<file path="config.mk">
export PLATFORM = ihp-sg13g2
export DESIGN_NAME = fwd_hazard_unit
export DESIGN_NICKNAME = d
export VERILOG_FILES = /design/src/rtl/fwd_hazard_unit.sv
export SDC_FILE = /design/constraint.sdc
export NUM_CORES = 1
export LEC_CHECK = 0
export ABC_CLOCK_PERIOD_IN_PS = 2000
export BUFFER_PORTS_ARGS = -buffer_cell sg13g2_buf_4
export CAP_MARGIN = 20
export CORE_AREA = 20 20 159 162
export DETAILED_ROUTE_END_ITERATION = 10
export DIE_AREA = 0 0 179 182
export HOLD_SLACK_MARGIN = 0.05
export PLACE_DENSITY = 0.92
export SYNTH_ARGS = -nofsm -noshare
export SYNTH_HDL_FRONTEND = slang
export SYNTH_SLANG_ARGS = --single-unit
</file>
<file path="constraint.sdc">
create_clock -name clk -period 2 [get_ports clk]
set_input_delay 0.1 -clock clk [delete_from_list [all_inputs] [get_ports clk]]
set_output_delay 0.1 -clock clk [all_outputs]
set_load 0.05 [all_outputs]
</file>
<file path="src/rtl/fwd_hazard_unit.sv">
// Forwarding and load-use hazard unit: tracks in-flight destination tags per
// downstream stage, forwards from the youngest ready producer and stalls on load-use.
module fwd_hazard_unit #(
    parameter int DATA_W     = 64,
    parameter int REG_W      = 5,
    parameter int ZERO_REG   = 31,
    parameter int NUM_SRC    = 2,
    parameter int DEPTH      = 3,
    parameter int LOAD_READY = 1,
    parameter int CNT_W      = 16
) (
    input  logic                        clk,
    input  logic                        reset_n,
    input  logic                        issue_valid,
    input  logic                        issue_regwrite,
    input  logic                        issue_is_load,
    input  logic [REG_W-1:0]            issue_dest,
    input  logic [NUM_SRC*REG_W-1:0]    src_reg,
    input  logic [NUM_SRC-1:0]          src_used,
    input  logic [DEPTH*DATA_W-1:0]     stage_data,
    input  logic                        flush,
    input  logic                        stall_cnt_clr,
    output logic [NUM_SRC-1:0]          fwd,
    output logic [NUM_SRC*DATA_W-1:0]   fwd_data,
    output logic                        stall,
    output logic [CNT_W-1:0]            stall_count
);

    localparam logic [REG_W-1:0] ZeroReg = REG_W'(ZERO_REG);

    logic [DEPTH-1:0]            tagValid_q, tagValid_d;
    logic [DEPTH-1:0][REG_W-1:0] tagDest_q,  tagDest_d;
    logic [DEPTH-1:0]            tagLoad_q,  tagLoad_d;
    logic [CNT_W-1:0]            stallCnt_q, stallCnt_d;
    logic [NUM_SRC-1:0]          hazard;

    // Per operand, the first matching entry from stage 0 upward is the youngest
    // producer; older matches are shadowed even when the youngest is not ready.
    always_comb begin
        logic             found;
        logic [REG_W-1:0] src;
        fwd      = '0;
        fwd_data = '0;
        hazard   = '0;
        for (int i = 0; i < NUM_SRC; i++) begin
            found = 1'b0;
            src   = src_reg[i*REG_W +: REG_W];
            if (src_used[i] && (src != ZeroReg)) begin
                for (int k = 0; k < DEPTH; k++) begin
                    if (!found && tagValid_q[k] && (tagDest_q[k] == src)) begin
                        found = 1'b1;
                        if (!tagLoad_q[k] || (k >= LOAD_READY)) begin
                            fwd[i]                       = 1'b1;
                            fwd_data[i*DATA_W +: DATA_W] = stage_data[k*DATA_W +: DATA_W];
                        end else begin
                            hazard[i] = 1'b1;
                        end
                    end
                end
            end
        end
    end

    assign stall = issue_valid & (|hazard);

    // A stalled cycle pushes a bubble into stage 0 while older entries keep advancing.
    always_comb begin
        tagValid_d = tagValid_q;
        tagDest_d  = tagDest_q;
        tagLoad_d  = tagLoad_q;
        if (flush) begin
            tagValid_d = '0;
        end else begin
            for (int k = DEPTH - 1; k >= 1; k--) begin
                tagValid_d[k] = tagValid_q[k-1];
                tagDest_d[k]  = tagDest_q[k-1];
                tagLoad_d[k]  = tagLoad_q[k-1];
            end
            tagValid_d[0] = ~stall & issue_valid & issue_regwrite & (issue_dest != ZeroReg);
            tagDest_d[0]  = issue_dest;
            tagLoad_d[0]  = issue_is_load;
        end
    end

    always_comb begin
        stallCnt_d = stallCnt_q;
        if (stall_cnt_clr) begin
            stallCnt_d = '0;
        end else if (stall && (stallCnt_q != {CNT_W{1'b1}})) begin
            stallCnt_d = stallCnt_q + CNT_W'(1);
        end
    end

    always_ff @(posedge clk or negedge reset_n) begin
        if (!reset_n) begin
            tagValid_q <= '0;
            tagDest_q  <= '0;
            tagLoad_q  <= '0;
            stallCnt_q <= '0;
        end else begin
            tagValid_q <= tagValid_d;
            tagDest_q  <= tagDest_d;
            tagLoad_q  <= tagLoad_d;
            stallCnt_q <= stallCnt_d;
        end
    end

    assign stall_count = stallCnt_q;

endmodule

</file>
### Word-level counts from Yosys, hierarchy flattened

Index checks and enable logic that the tools add are counted.

* $add $sub $neg: 1
* equal/unequal tests: 10
* mux-type cells: 34
* bitwise operators: 5
* reductions and logical operators: 19

Operators with widths (number)
* $mux W64: 9
* $mux W16: 2
* $eq A5 B5 Y1: 6
* $mux W1: 22
* $add A16 B1 Y16 const B: 1
* $ne A16 B16 Y1 const B: 1
* $ne A5 B5 Y1 const B: 3
* $logic_and A1 B1 Y1: 13
* $and A1 B1 Y1: 4
* $logic_not A1 Y1: 4
* $mux W3: 1
* $reduce_bool A2 Y1: 1
* $reduce_or A2 Y1: 1
* $not A1 Y1: 1

* bits in registers: 35
* input bits: 216
* logic and storage cells: 75

### Depth between registers and ports, before layout

Gate-level depths: netlist of the first run.

* depth in word-level cells: 14
* depth in mapped cells: 9
* depth with buffers taken out: 5

### Worst setup path before layout of the first run

No wires, ideal clock.

* path type: reg2out
* from: register tagDest_q[1] (netlist bit)
* to: output port fwd_data[23]
* arrival time: 1.496 ns
* required time: 1.900 ns
* setup slack: 0.404 ns
* cell stages (with the launch flop): 10
* cells stage by stage: dfrbpq_1 -> buf_16 -> xor2_1 -> nor4_1 -> and2_1 -> buf_2 -> buf_4 -> buf_2 -> a21oi_1 -> a221oi_1

* word-level cells in the longest chain between the ends: 14
* elaborated cells between the ends (all ways): 16

Ends and longest elaborated chain
* start: declaration: line 32 `logic [DEPTH-1:0][REG_W-1:0] tagDest_q, tagDest_d;`
* start signal: assignment: line 102 `tagDest_q <= tagDest_d;`
* $eq A5 B5 Y1 (*): line 50 `if (!found && tagValid_q[k] && (tagDest_q[k] == src)) begin`
* $logic_and A1 B1 Y1 (*): line 50
* $mux W1: line 50
* $mux W1: line 48 `if (src_used[i] && (src != ZeroReg)) begin`
* $logic_not A1 Y1: line 50
* $logic_and A1 B1 Y1 (2 in a row): line 50
* $mux W1: line 50
* $mux W1: line 48
* $logic_not A1 Y1: line 50
* $logic_and A1 B1 Y1 (2 in a row): line 50
* $mux W64 (*): line 50
* $mux W64 (*): line 48
* end: declaration: line 24 `output logic [NUM_SRC*DATA_W-1:0] fwd_data,`

Mark *: on every way between the ends. The rest lies on a longest branch, timed or not. The select of a mux whose other input is x is not followed.

### Worst setup path after layout of the first run

* from: register tagDest_q[9] (netlist bit)
* to: output port fwd_data[99]

* word-level cells in the longest chain between the ends: 9
* elaborated cells between the ends (all ways): 10

Ends and longest elaborated chain (line)
* $eq A5 B5 Y1 (*): 50
* $logic_and A1 B1 Y1 (*): 50
* $mux W1: 50
* $mux W1: 48
* $logic_not A1 Y1: 50
* $logic_and A1 B1 Y1 (2 in a row): 50
* $mux W64 (*): 50
* $mux W64 (*): 48

Marks and branches as above.

==> results_dict.tcl, run 1 <==
set metrics [dict create \
    pwr-share-seq_pct 47.4 \
    p_int_uw 1660 \
    hold_path.class "in2reg" \
    skew_ns 0.00626 \
    drt_iter0_drc 829 \
    grt_max_degree 9 \
    combPwrFrac_pct 28.3 \
    route.layer.metal2.wl_microns 21300 \
    dp_cells 1205 \
    p_per_area_mw_per_mm2 141 \
    via_per_inst 7.13 \
    r2r_setup_slack_ns 0.18 \
    fin_tns_setup_ns 0 \
    post_drt_wl_per_cell_microns 36.0 \
    cts_setup_buffers 0 \
    netlist_area_sq_mm 0.00990 \
    port_buffers 362 \
    cts_tree "done" \
    setup-violations-final 0 \
    slowest_delay_ns 0.26 \
    finalCritPeriodShare_pct 94.7 \
    fin_ws_ns 0.106 \
    first_global_vias 8054 \
    hold_viol_final 0 \
    metal3_length_microns 18800 \
    slowest_stage "dfrbpq_1" \
    layout.cells.non_filler 1219 \
    clk_latency_ns 0.17 \
    required_ns 1.90 \
    io_pins 363 \
    rows 36 \
    routed_wl_microns 43900 \
    htreeDepth 3 \
    multi_input_area_sq_mm 0.00692 \
    synth_nets 1001 \
    fp.coreArea_sq_mm 0.0189 \
    gr-total-overflow 0 \
    dieArea_sq_mm 0.0326 \
    endpoint_kind "primary output" \
    drive_gt1_share_pct 35.4 \
    start_util_pct 52.5 \
    cts_hold_buf 0 \
    die_x_microns 179 \
    crit_arrival_ns 1.79 \
    clk_pin_slew_ns 0.03 \
    drv_fanout 0 \
    ir_drop_v 0.00390 \
    hpwl_microns 38200 \
    worstMarginPinSlew_ns 0.466 \
    final.min_clock_period_ns 1.89 \
    dr.pass1.iters 5 \
    leakagePower_uw 0.357 \
    max_freq_mhz 528 \
    crit_chain "xor2_1 > nor4_2 > and3_2 > buf_8 > buf_1 > a21oi_1 > a221oi_1 > buf_4" \
    critPathMaxFanout 8 \
    yosysSeqAreaShare_pct 17.3 \
    grt_usage_pct 17.2 \
    rr_worst_depth 6 \
    path_class "reg2out" \
    swShare_pct 24.6 \
    wl_metal4_microns 3500 \
    r2r-end "stall_count[11]" \
    cts_resized 0 \
    slew_violations 0 \
    fillerInstances 765 \
    hold_ws_ns 0.0854 \
    post-place-ws_ns 0.256 \
    p_clk_share_pct 24.3 \
    power.switching_uw 541 \
    drc 0 \
    final_common_cell "buf_4" \
    ys_types 35 \
    r2r-start "tagDest_q[1]" \
    final_antenna_net_count 0 \
    rsz0062_at_grt "false" \
    total_power_uw 2200 \
    cts.sinks 35 \
    status "completed" \
    gp_congestion 0.616 \
    antenna_found_initial 0 \
    crit_path_start_kind "register" \
    die_h_microns 182 \
    syn_area_per_cell_sq_um 12.6 \
    min_delay_path_depth 2 \
    nets 1432 \
    cap_viol_max_count 0 \
    numCtsBuffers 9 \
    diodes 0 \
    final_cell_mix "367 x buf_4, 138 x nand3_1, 135 x buf_1" \
    hold_end "stall_count[15]" \
    cts_buffer_depth 2 \
    min_from "stall_cnt_clr" \
    grt_pass1_wl_microns 63100 \
    syn_inst 785 \
    cts_root_buf "buf_8" \
    seqCellArea_sq_mm 0.00171 \
    area_delta_synth_final_pct 57.5 \
    yosysWarnings 1 \
    n_tap_cell 0 \
    num_vias 8686 \
    synth-seq-cells 35 \
    relSlewSlack_pct 81.4 \
]
[critical path, delay by kind of cell, from the launching register on]
family	cells	cell delay [ns]
AO/OA/AOI/OAI	2	0.31
flip-flops	1	0.26
buffers and inverters	3	0.46
XOR/XNOR	1	0.12
AND/OR/NAND/NOR	2	0.48
[power groups by stage]
stage	Clock [uW]	Combinational [uW]	Sequential, uW
5_1_grt	560	657	1050
6_report	534	624	1040
3_3_place_gp	0	588	1040
3_5_place_dp	0	603	1050
2_1_floorplan	0	257	1030
4_1_cts	533	608	1040
[through the flow]
step,area [sq um],util (%)
final,15600,82.6
after global routing,15600,82.6
after global placement,15300,81.2
after floorplan,9900,-
after CTS,15600,82.5
after detailed placement,15300,81.2
[worst max path at each step]
stage	from	to	slack, ns	cells past startpoint
2_1_floorplan	tagDest_q[1]	fwd_data[23]	0.40	9
3_3_place_gp	tagDest_q[0]	fwd_data[79]	0.32	9
3_5_place_dp	tagDest_q[11]	fwd_data[99]	0.26	8
4_1_cts	tagDest_q[2]	fwd_data[127]	0.07	9
5_1_grt	tagDest_q[10]	fwd_data[27]	0.001	8
6_report	tagDest_q[9]	fwd_data[99]	0.11	8
[cells in the mapped netlist, drive strengths merged]
library cell  number  share of area (%)
xor2              26                3.8
dfrbpq            35                 17
nand4             16                1.8
xnor2              4               0.59
nand3            138                 13
mux2              29                5.4
a21oi            128                 12
a22oi              1               0.11
a21o               1               0.13
and3               4               0.51
o21ai              5               0.46
nor2b             14                1.3
nand2             78                5.8
nor4              19                3.3
and2               3               0.27
or4                1               0.15
or2                3               0.29
nor2              23                1.7
a221oi           126                 18
or3                3               0.38
nor3               5               0.75
buf              112                 12
inv                9               0.49
and4               2               0.31
[layout make-up]
| type | instances | area share [%] |
|---|---|---|
| Clock inverter | 5 | 0.175 |
| Timing Repair Buffer | 532 | 42.8 |
| Clock buffer | 9 | 1.36 |
| Sequential cell | 35 | 11.0 |
| Multi-Input combinational cell | 629 | 44.4 |
| Inverter | 9 | 0.314 |
[state kept, by name, summed over array words and instances, names as in the netlist]
signal       count
stall_count     16
tagDest_q       15
tagLoad_q        1
tagValid_q       3
[logic make-up after synthesis]
logic type             count (synthesis)  synth area share (%)
multiplexers                          29                  5.35
AND/OR/NAND/NOR                      309                  29.1
flip-flops                            35                  17.3
AO/OA/AOI/OAI                        261                  30.9
XOR/XNOR                              30                  4.40
buffers and inverters                121                  12.9
[metal layers]
layer   share of wire, %  vias up  GRT usage, %
Metal2                48     4070          44.2
Metal4               8.0       23          1.23
Metal1                 -     3929             -
Metal5              0.79        -         0.253
Metal3                43      664          25.1
No activity file was read; power rests on OpenSTA's default activity.
==> run 2, diff against run 1 <==
Settings changed: ABC_CLOCK_PERIOD_IN_PS 2000 to 2200, SETUP_SLACK_MARGIN from default to 0.5.
Clock period 2 ns to 2.2 ns, I/O delays scaled along.
==> results_dict.tcl, run 2 <==
set metrics [dict create \
    status "stopped before the end" \
    failing_step "global routing (5_1_grt)" \
    firstError "[ERROR DPL-0033] detailed placement checks failed during check placement." \
    synth_nets 1001 \
    yosysWarnings 1 \
    syn_area_per_cell_sq_um 12.6 \
    endpoint_type "output port" \
    die_h_microns 182 \
    hpwl_microns 36800 \
    ys.flop_type "dfrbpq_1" \
    netlist_area_sq_mm 0.00990 \
    io_pins 363 \
    synth.top_cells.by_area "a221oi_1 18%, dfrbpq_1 17%, nand3_1 13%" \
    cts_root_buf "buf_8" \
    yosys-top-cells-count "138 x nand3_1, 128 x a21oi_1, 126 x a221oi_1" \
    yosys.area.top_type "a221oi_1" \
    port_buffers 362 \
    synth_top_cell_area_share_pct 18.5 \
    start_util_pct 52.5 \
    cts_buffer_depth 2 \
    gp_congestion 0.616 \
    grt_max_degree 9 \
    worst_endpoint "fwd_data[96]" \
    syn_inst 785 \
    cts.sinks 35 \
    rows 36 \
    die_x_microns 179 \
    synth_most_common_cell "nand3_1" \
    ys_types 35 \
    antenna_found_initial 0 \
    yosysSeqAreaShare_pct 17.3 \
    numCtsBuffers 9 \
    synth-seq-cells 35 \
    htreeDepth 3 \
]
[run 2: logic make-up after synthesis]
logic type / after synthesis / share of synthesized area (%)
simple gates: 309 / 29.1
flops: 35 / 17.3
xor+xnor: 30 / 4.40
mux: 29 / 5.35
buf+inv: 121 / 12.9
compound gates: 261 / 30.9
[run 2: timing repair]
action                                  CTS
gates resized for setup                 125
setup buffers                            34
pin swaps                                45
hold buffers                              0
endpoints found under the setup margin  137
[run 2: per-stage QoR]
| step | utilization (%) | cell area [sq um] | std cells | setup WS (ns) |
|---|---|---|---|---|
| after global placement | 80.5 | 15200 | 1203 | 0.448 |
| after detailed placement | 80.5 | 15200 | 1203 | 0.406 |
| after floorplan | - | 9900 | 785 | 0.594 |
| after CTS | 85.9 | 16200 | 1251 | 0.451 |
==> run 3, diff against run 2 <==
Settings changed: CORE_AREA 20 20 159 162 to 20 20 179 182, DIE_AREA 0 0 179 182 to 0 0 199 202, HOLD_SLACK_MARGIN 0.05 to default, PLACE_DENSITY 0.92 to default, PLACE_DENSITY_LB_ADDON from default to 0.15, SETUP_SLACK_MARGIN 0.5 to default.
==> results_dict.tcl, run 3 (synthesis results as in run 1) <==
set metrics [dict create \
    status "completed" \
    numCtsBuffers 9 \
    cts_buffer_depth 2 \
    slowest_stage "and3_1" \
    path_class "reg2out" \
    port_buffers 362 \
    drv_fanout 0 \
    largest_register_ffs 16 \
    rows 42 \
    final_common_cell "buf_4" \
    route.layer.metal2.wl_microns 19700 \
    slew_violations 0 \
    critical-path-top-delay-family "buffers and inverters" \
    crit_chain "xor2_1 > nor4_1 > and3_1 > buf_8 > buf_1 > buf_2 > a21oi_1 > a221oi_1 > buf_4" \
    p_per_area_mw_per_mm2 128 \
    clk_latency_ns 0.17 \
    drive_gt1_share_pct 34.0 \
    drt_iter0_drc 589 \
    gp_congestion 0.617 \
    relSlewSlack_pct 86.8 \
    cp_num_buf_inv 4 \
    finalCritPeriodShare_pct 89.3 \
    leakagePower_uw 0.717 \
    clk_pin_slew_ns 0.03 \
    fp.coreArea_sq_mm 0.0251 \
    fin_util_pct 61.5 \
    cts_resized 0 \
    routed_wl_microns 41500 \
    htreeDepth 3 \
    grt_max_degree 9 \
    ir_drop_v 0.00206 \
    grt_pass1_wl_microns 60600 \
    hold_path.class "in2reg" \
    cap_viol_max_count 0 \
    start_util_pct 39.4 \
    hold_viol_final 0 \
    required_ns 2.09 \
    critPathMaxFanout 8 \
    first_global_vias 8159 \
    skew_ns 0.00305 \
    dieArea_sq_mm 0.0402 \
    wl_metal4_microns 1760 \
    nets 1425 \
    fillerInstances 1417 \
    slowest_delay_ns 0.27 \
    io_pins 363 \
    drc 0 \
    dr.pass1.iters 4 \
    cts.sinks 35 \
    final_antenna_net_count 0 \
    num_vias 7974 \
    worstMarginPinSlew_ns 0.332 \
    die_h_microns 202 \
    antenna_found_initial 0 \
    die_x_microns 199 \
    n_tap_cell 0 \
    diodes 0 \
    crit_path_start_kind "register" \
    rsz0062_at_grt "false" \
    grt_usage_pct 13.2 \
    gr-total-overflow 0 \
    cts_tree "done" \
    max_freq_mhz 509 \
    area_delta_synth_final_pct 56.1 \
    final_cell_mix "364 x buf_4, 144 x buf_1, 138 x nand3_1" \
    total_power_uw 1980 \
    fin_tns_setup_ns 0 \
    setup-violations-final 0 \
    cts_hold_buf 0 \
    crit_arrival_ns 1.85 \
    final.min_clock_period_ns 1.96 \
    endpoint_kind "primary output" \
    via_per_inst 6.58 \
    cts_root_buf "buf_8" \
    metal3_length_microns 19800 \
    post_drt_wl_per_cell_microns 34.2 \
    hpwl_microns 36500 \
    cts_setup_buffers 0 \
]
-- run 3: metrics by stage --
step | hold slack [ns] | instance area, sq um | worst slack [ns] | instances
final | 0.0937 | 15500 | 0.236 | 1212
after global routing | 0.0841 | 15500 | 0.0136 | 1212
after CTS | 0.0851 | 15500 | 0.152 | 1212
after detailed placement | 0.270 | 15200 | 0.354 | 1198
after global placement | 0.269 | 15200 | 0.355 | 1198
after floorplan | 0.196 | 9900 | 0.594 | 785
-- run 3: final cells by class --
class	instances	area [sq um]	area share (%)
repair buffers	525	6540	42.3
multi-input cells	629	6910	44.7
clock buffers	9	212	1.37
inverters	9	49.0	0.317
clock inverters	5	27.2	0.176
flip-flops and latches	35	1710	11.1
-- run 3: worst paths after layout --
check | start | to | slack, ns | cells after the start
min | issue_regwrite | tagValid_q[0] | 0.09 | 3
max | tagDest_q[8] | fwd_data[25] | 0.24 | 9
max reg2reg | tagDest_q[1] | stall_count[1] | 0.47 | 7
min reg2reg | tagValid_q[0] | tagValid_q[1] | 0.33 | 1
min in group asynchronous | reset_n | tagDest_q[3] | 0.15 | 1
max in group asynchronous | reset_n | tagDest_q[12] | 1.76 | 2
-- run 3: layer usage --
metal	vias to the layer above	part of all wire [%]	GRT usage (%)
Metal5	-	0.53	0.245
Metal4	6	4.3	0.511
Metal3	271	48	22.2
Metal2	3786	47	30.5
Metal1	3911	-	-
-- run 3: worst reg2reg max path: stages, from the launching register on --
cell,delay (ns)
dfrbpq_1,0.24
xor2_1,0.12
nor4_2,0.33
a22oi_1,0.31
buf_1,0.20
buf_1,0.14
nor3_2,0.11
mux2_1,0.17
-- run 3: power breakdown --
part,switching [uW],internal (uW)
clock,181,307
combinational,254,293
sequential,36.4,908
total,472,1510
==> run 4, diff against run 3 <==
Settings changed: RECOVER_POWER from default to 50.
==> results_dict.tcl, run 4 (synthesis results as in run 1) <==
set metrics [dict create \
    final_antenna_net_count 0 \
    multi_input_area_sq_mm 0.00677 \
    hpwl_microns 36500 \
    num_vias 8026 \
    cp_num_buf_inv 4 \
    hold_ws_ns 0.0941 \
    crit_path_start_kind "register" \
    drt_iter0_drc 569 \
    largest_register_ffs 16 \
    cts_tree "done" \
    gr-total-overflow 0 \
    cts_buffer_depth 2 \
    path_class "reg2out" \
    setup-violations-final 0 \
    crit_chain "xor2_1 > nor4_1 > and3_1 > buf_8 > buf_2 > buf_1 > a21oi_1 > a221oi_1 > buf_4" \
    grt_pass1_wl_microns 60600 \
    ir_drop_v 0.00207 \
    fillerInstances 1452 \
    p_per_area_mw_per_mm2 131 \
    post_drt_wl_per_cell_microns 34.2 \
    critical-path-top-delay-family "buffers and inverters" \
    slew_violations 0 \
    diodes 0 \
    worstMarginPinSlew_ns 0.570 \
    io_pins 363 \
    clk_pin_slew_ns 0.03 \
    slowest_stage "and3_1" \
    fin_ws_ns 0.168 \
    cts.sinks 35 \
    htreeDepth 3 \
    layout.cells.non_filler 1212 \
    die_x_microns 199 \
    required_ns 2.09 \
    dieArea_sq_mm 0.0402 \
    final.min_clock_period_ns 2.03 \
    numCtsBuffers 9 \
    cts_setup_buffers 0 \
    post-place-ws_ns 0.354 \
    finalCritPeriodShare_pct 92.3 \
    cts_root_buf "buf_8" \
    fp.coreArea_sq_mm 0.0251 \
    n_tap_cell 0 \
    dp_cells 1198 \
    crit_arrival_ns 1.92 \
    cts_resized 0 \
    start_util_pct 39.4 \
    first_global_vias 8159 \
    drv_fanout 0 \
    antenna_found_initial 0 \
    hold_viol_final 0 \
    relSlewSlack_pct 77.3 \
    nets 1425 \
    skew_ns 0.00315 \
    drive_gt1_share_pct 29.9 \
    via_per_inst 6.62 \
    cts_hold_buf 0 \
    hold_path.class "in2reg" \
    final_cell_mix "332 x buf_4, 180 x buf_1, 138 x nand3_1" \
    status "completed" \
    grt_max_degree 9 \
    critPathMaxFanout 8 \
    rows 42 \
    leakagePower_uw 0.731 \
    cap_viol_max_count 0 \
    clk_latency_ns 0.17 \
    gp_congestion 0.617 \
    routed_wl_microns 41500 \
    fin_tns_setup_ns 0 \
    grt_usage_pct 13.2 \
    port_buffers 362 \
    slowest_delay_ns 0.30 \
    final_common_cell "buf_4" \
    max_freq_mhz 492 \
    drc 0 \
    rsz0062_at_grt "false" \
    dr.pass1.iters 4 \
    area_delta_synth_final_pct 52.3 \
    die_h_microns 202 \
    endpoint_kind "primary output" \
    seqCellArea_sq_mm 0.00171 \
]
## run 4: cell count changes in the layout (fill, tap and decap cells not counted)
| cell | change |
|---|---|
| buf_1 | +36 |
| buf_2 | -4 |
| buf_4 | -32 |
| nor3_1 | +4 |
| nor3_2 | -4 |
| nor4_1 | +10 |
| nor4_2 | -10 |
## run 4: layout make-up
cell class                      count  area share [%]
Sequential cell                    35            11.4
Timing Repair Buffer              525            41.8
Clock buffer                        9            1.41
Multi-Input combinational cell    629            44.9
Clock inverter                      5           0.181
Inverter                            9           0.325
## run 4: tightest hold or removal path: cells and delay by family
kind,cells,cell delay (ns)
buffers and inverters,1,0.06
and+or+nand+nor,2,0.06
## run 4: routing by layer
metal | global-route usage [%] | vias to the layer above | wire length (microns)
Metal1 | - | 3912 | -
Metal2 | 30.5 | 3806 | 19500
Metal3 | 22.2 | 294 | 19900
Metal4 | 0.511 | 14 | 1850
Metal5 | 0.245 | - | 225
## run 4: through the flow
step	power [uW]	instance area (sq um)	utilization (%)
after floorplan	1170	9900	-
after global placement	1490	15200	60.5
after detailed placement	1490	15200	60.5
after CTS	1980	15500	61.5
after global routing	2050	15100	60.0
final	1970	15100	60.0
## run 4: path summary, 6_finish.rpt
| path | startpoint | endpoint | slack (ns) | depth (start not counted) |
|---|---|---|---|---|
| min in group asynchronous | reset_n | tagDest_q[3] | 0.28 | 1 |
| setup reg to reg | tagDest_q[1] | stall_count[9] | 0.27 | 6 |
| max in group asynchronous | reset_n | tagDest_q[12] | 1.62 | 2 |
| hold reg to reg | tagValid_q[0] | tagValid_q[1] | 0.33 | 1 |
| setup / recovery | tagDest_q[9] | fwd_data[85] | 0.17 | 9 |
| hold / removal | issue_regwrite | tagValid_q[0] | 0.09 | 3 |
## run 4: power by group
group          switching (uW)  total [uW]  internal (uW)
clock                     180         487            307
sequential               36.2         944            908
combinational             252         543            291
total                     469        1970           1510
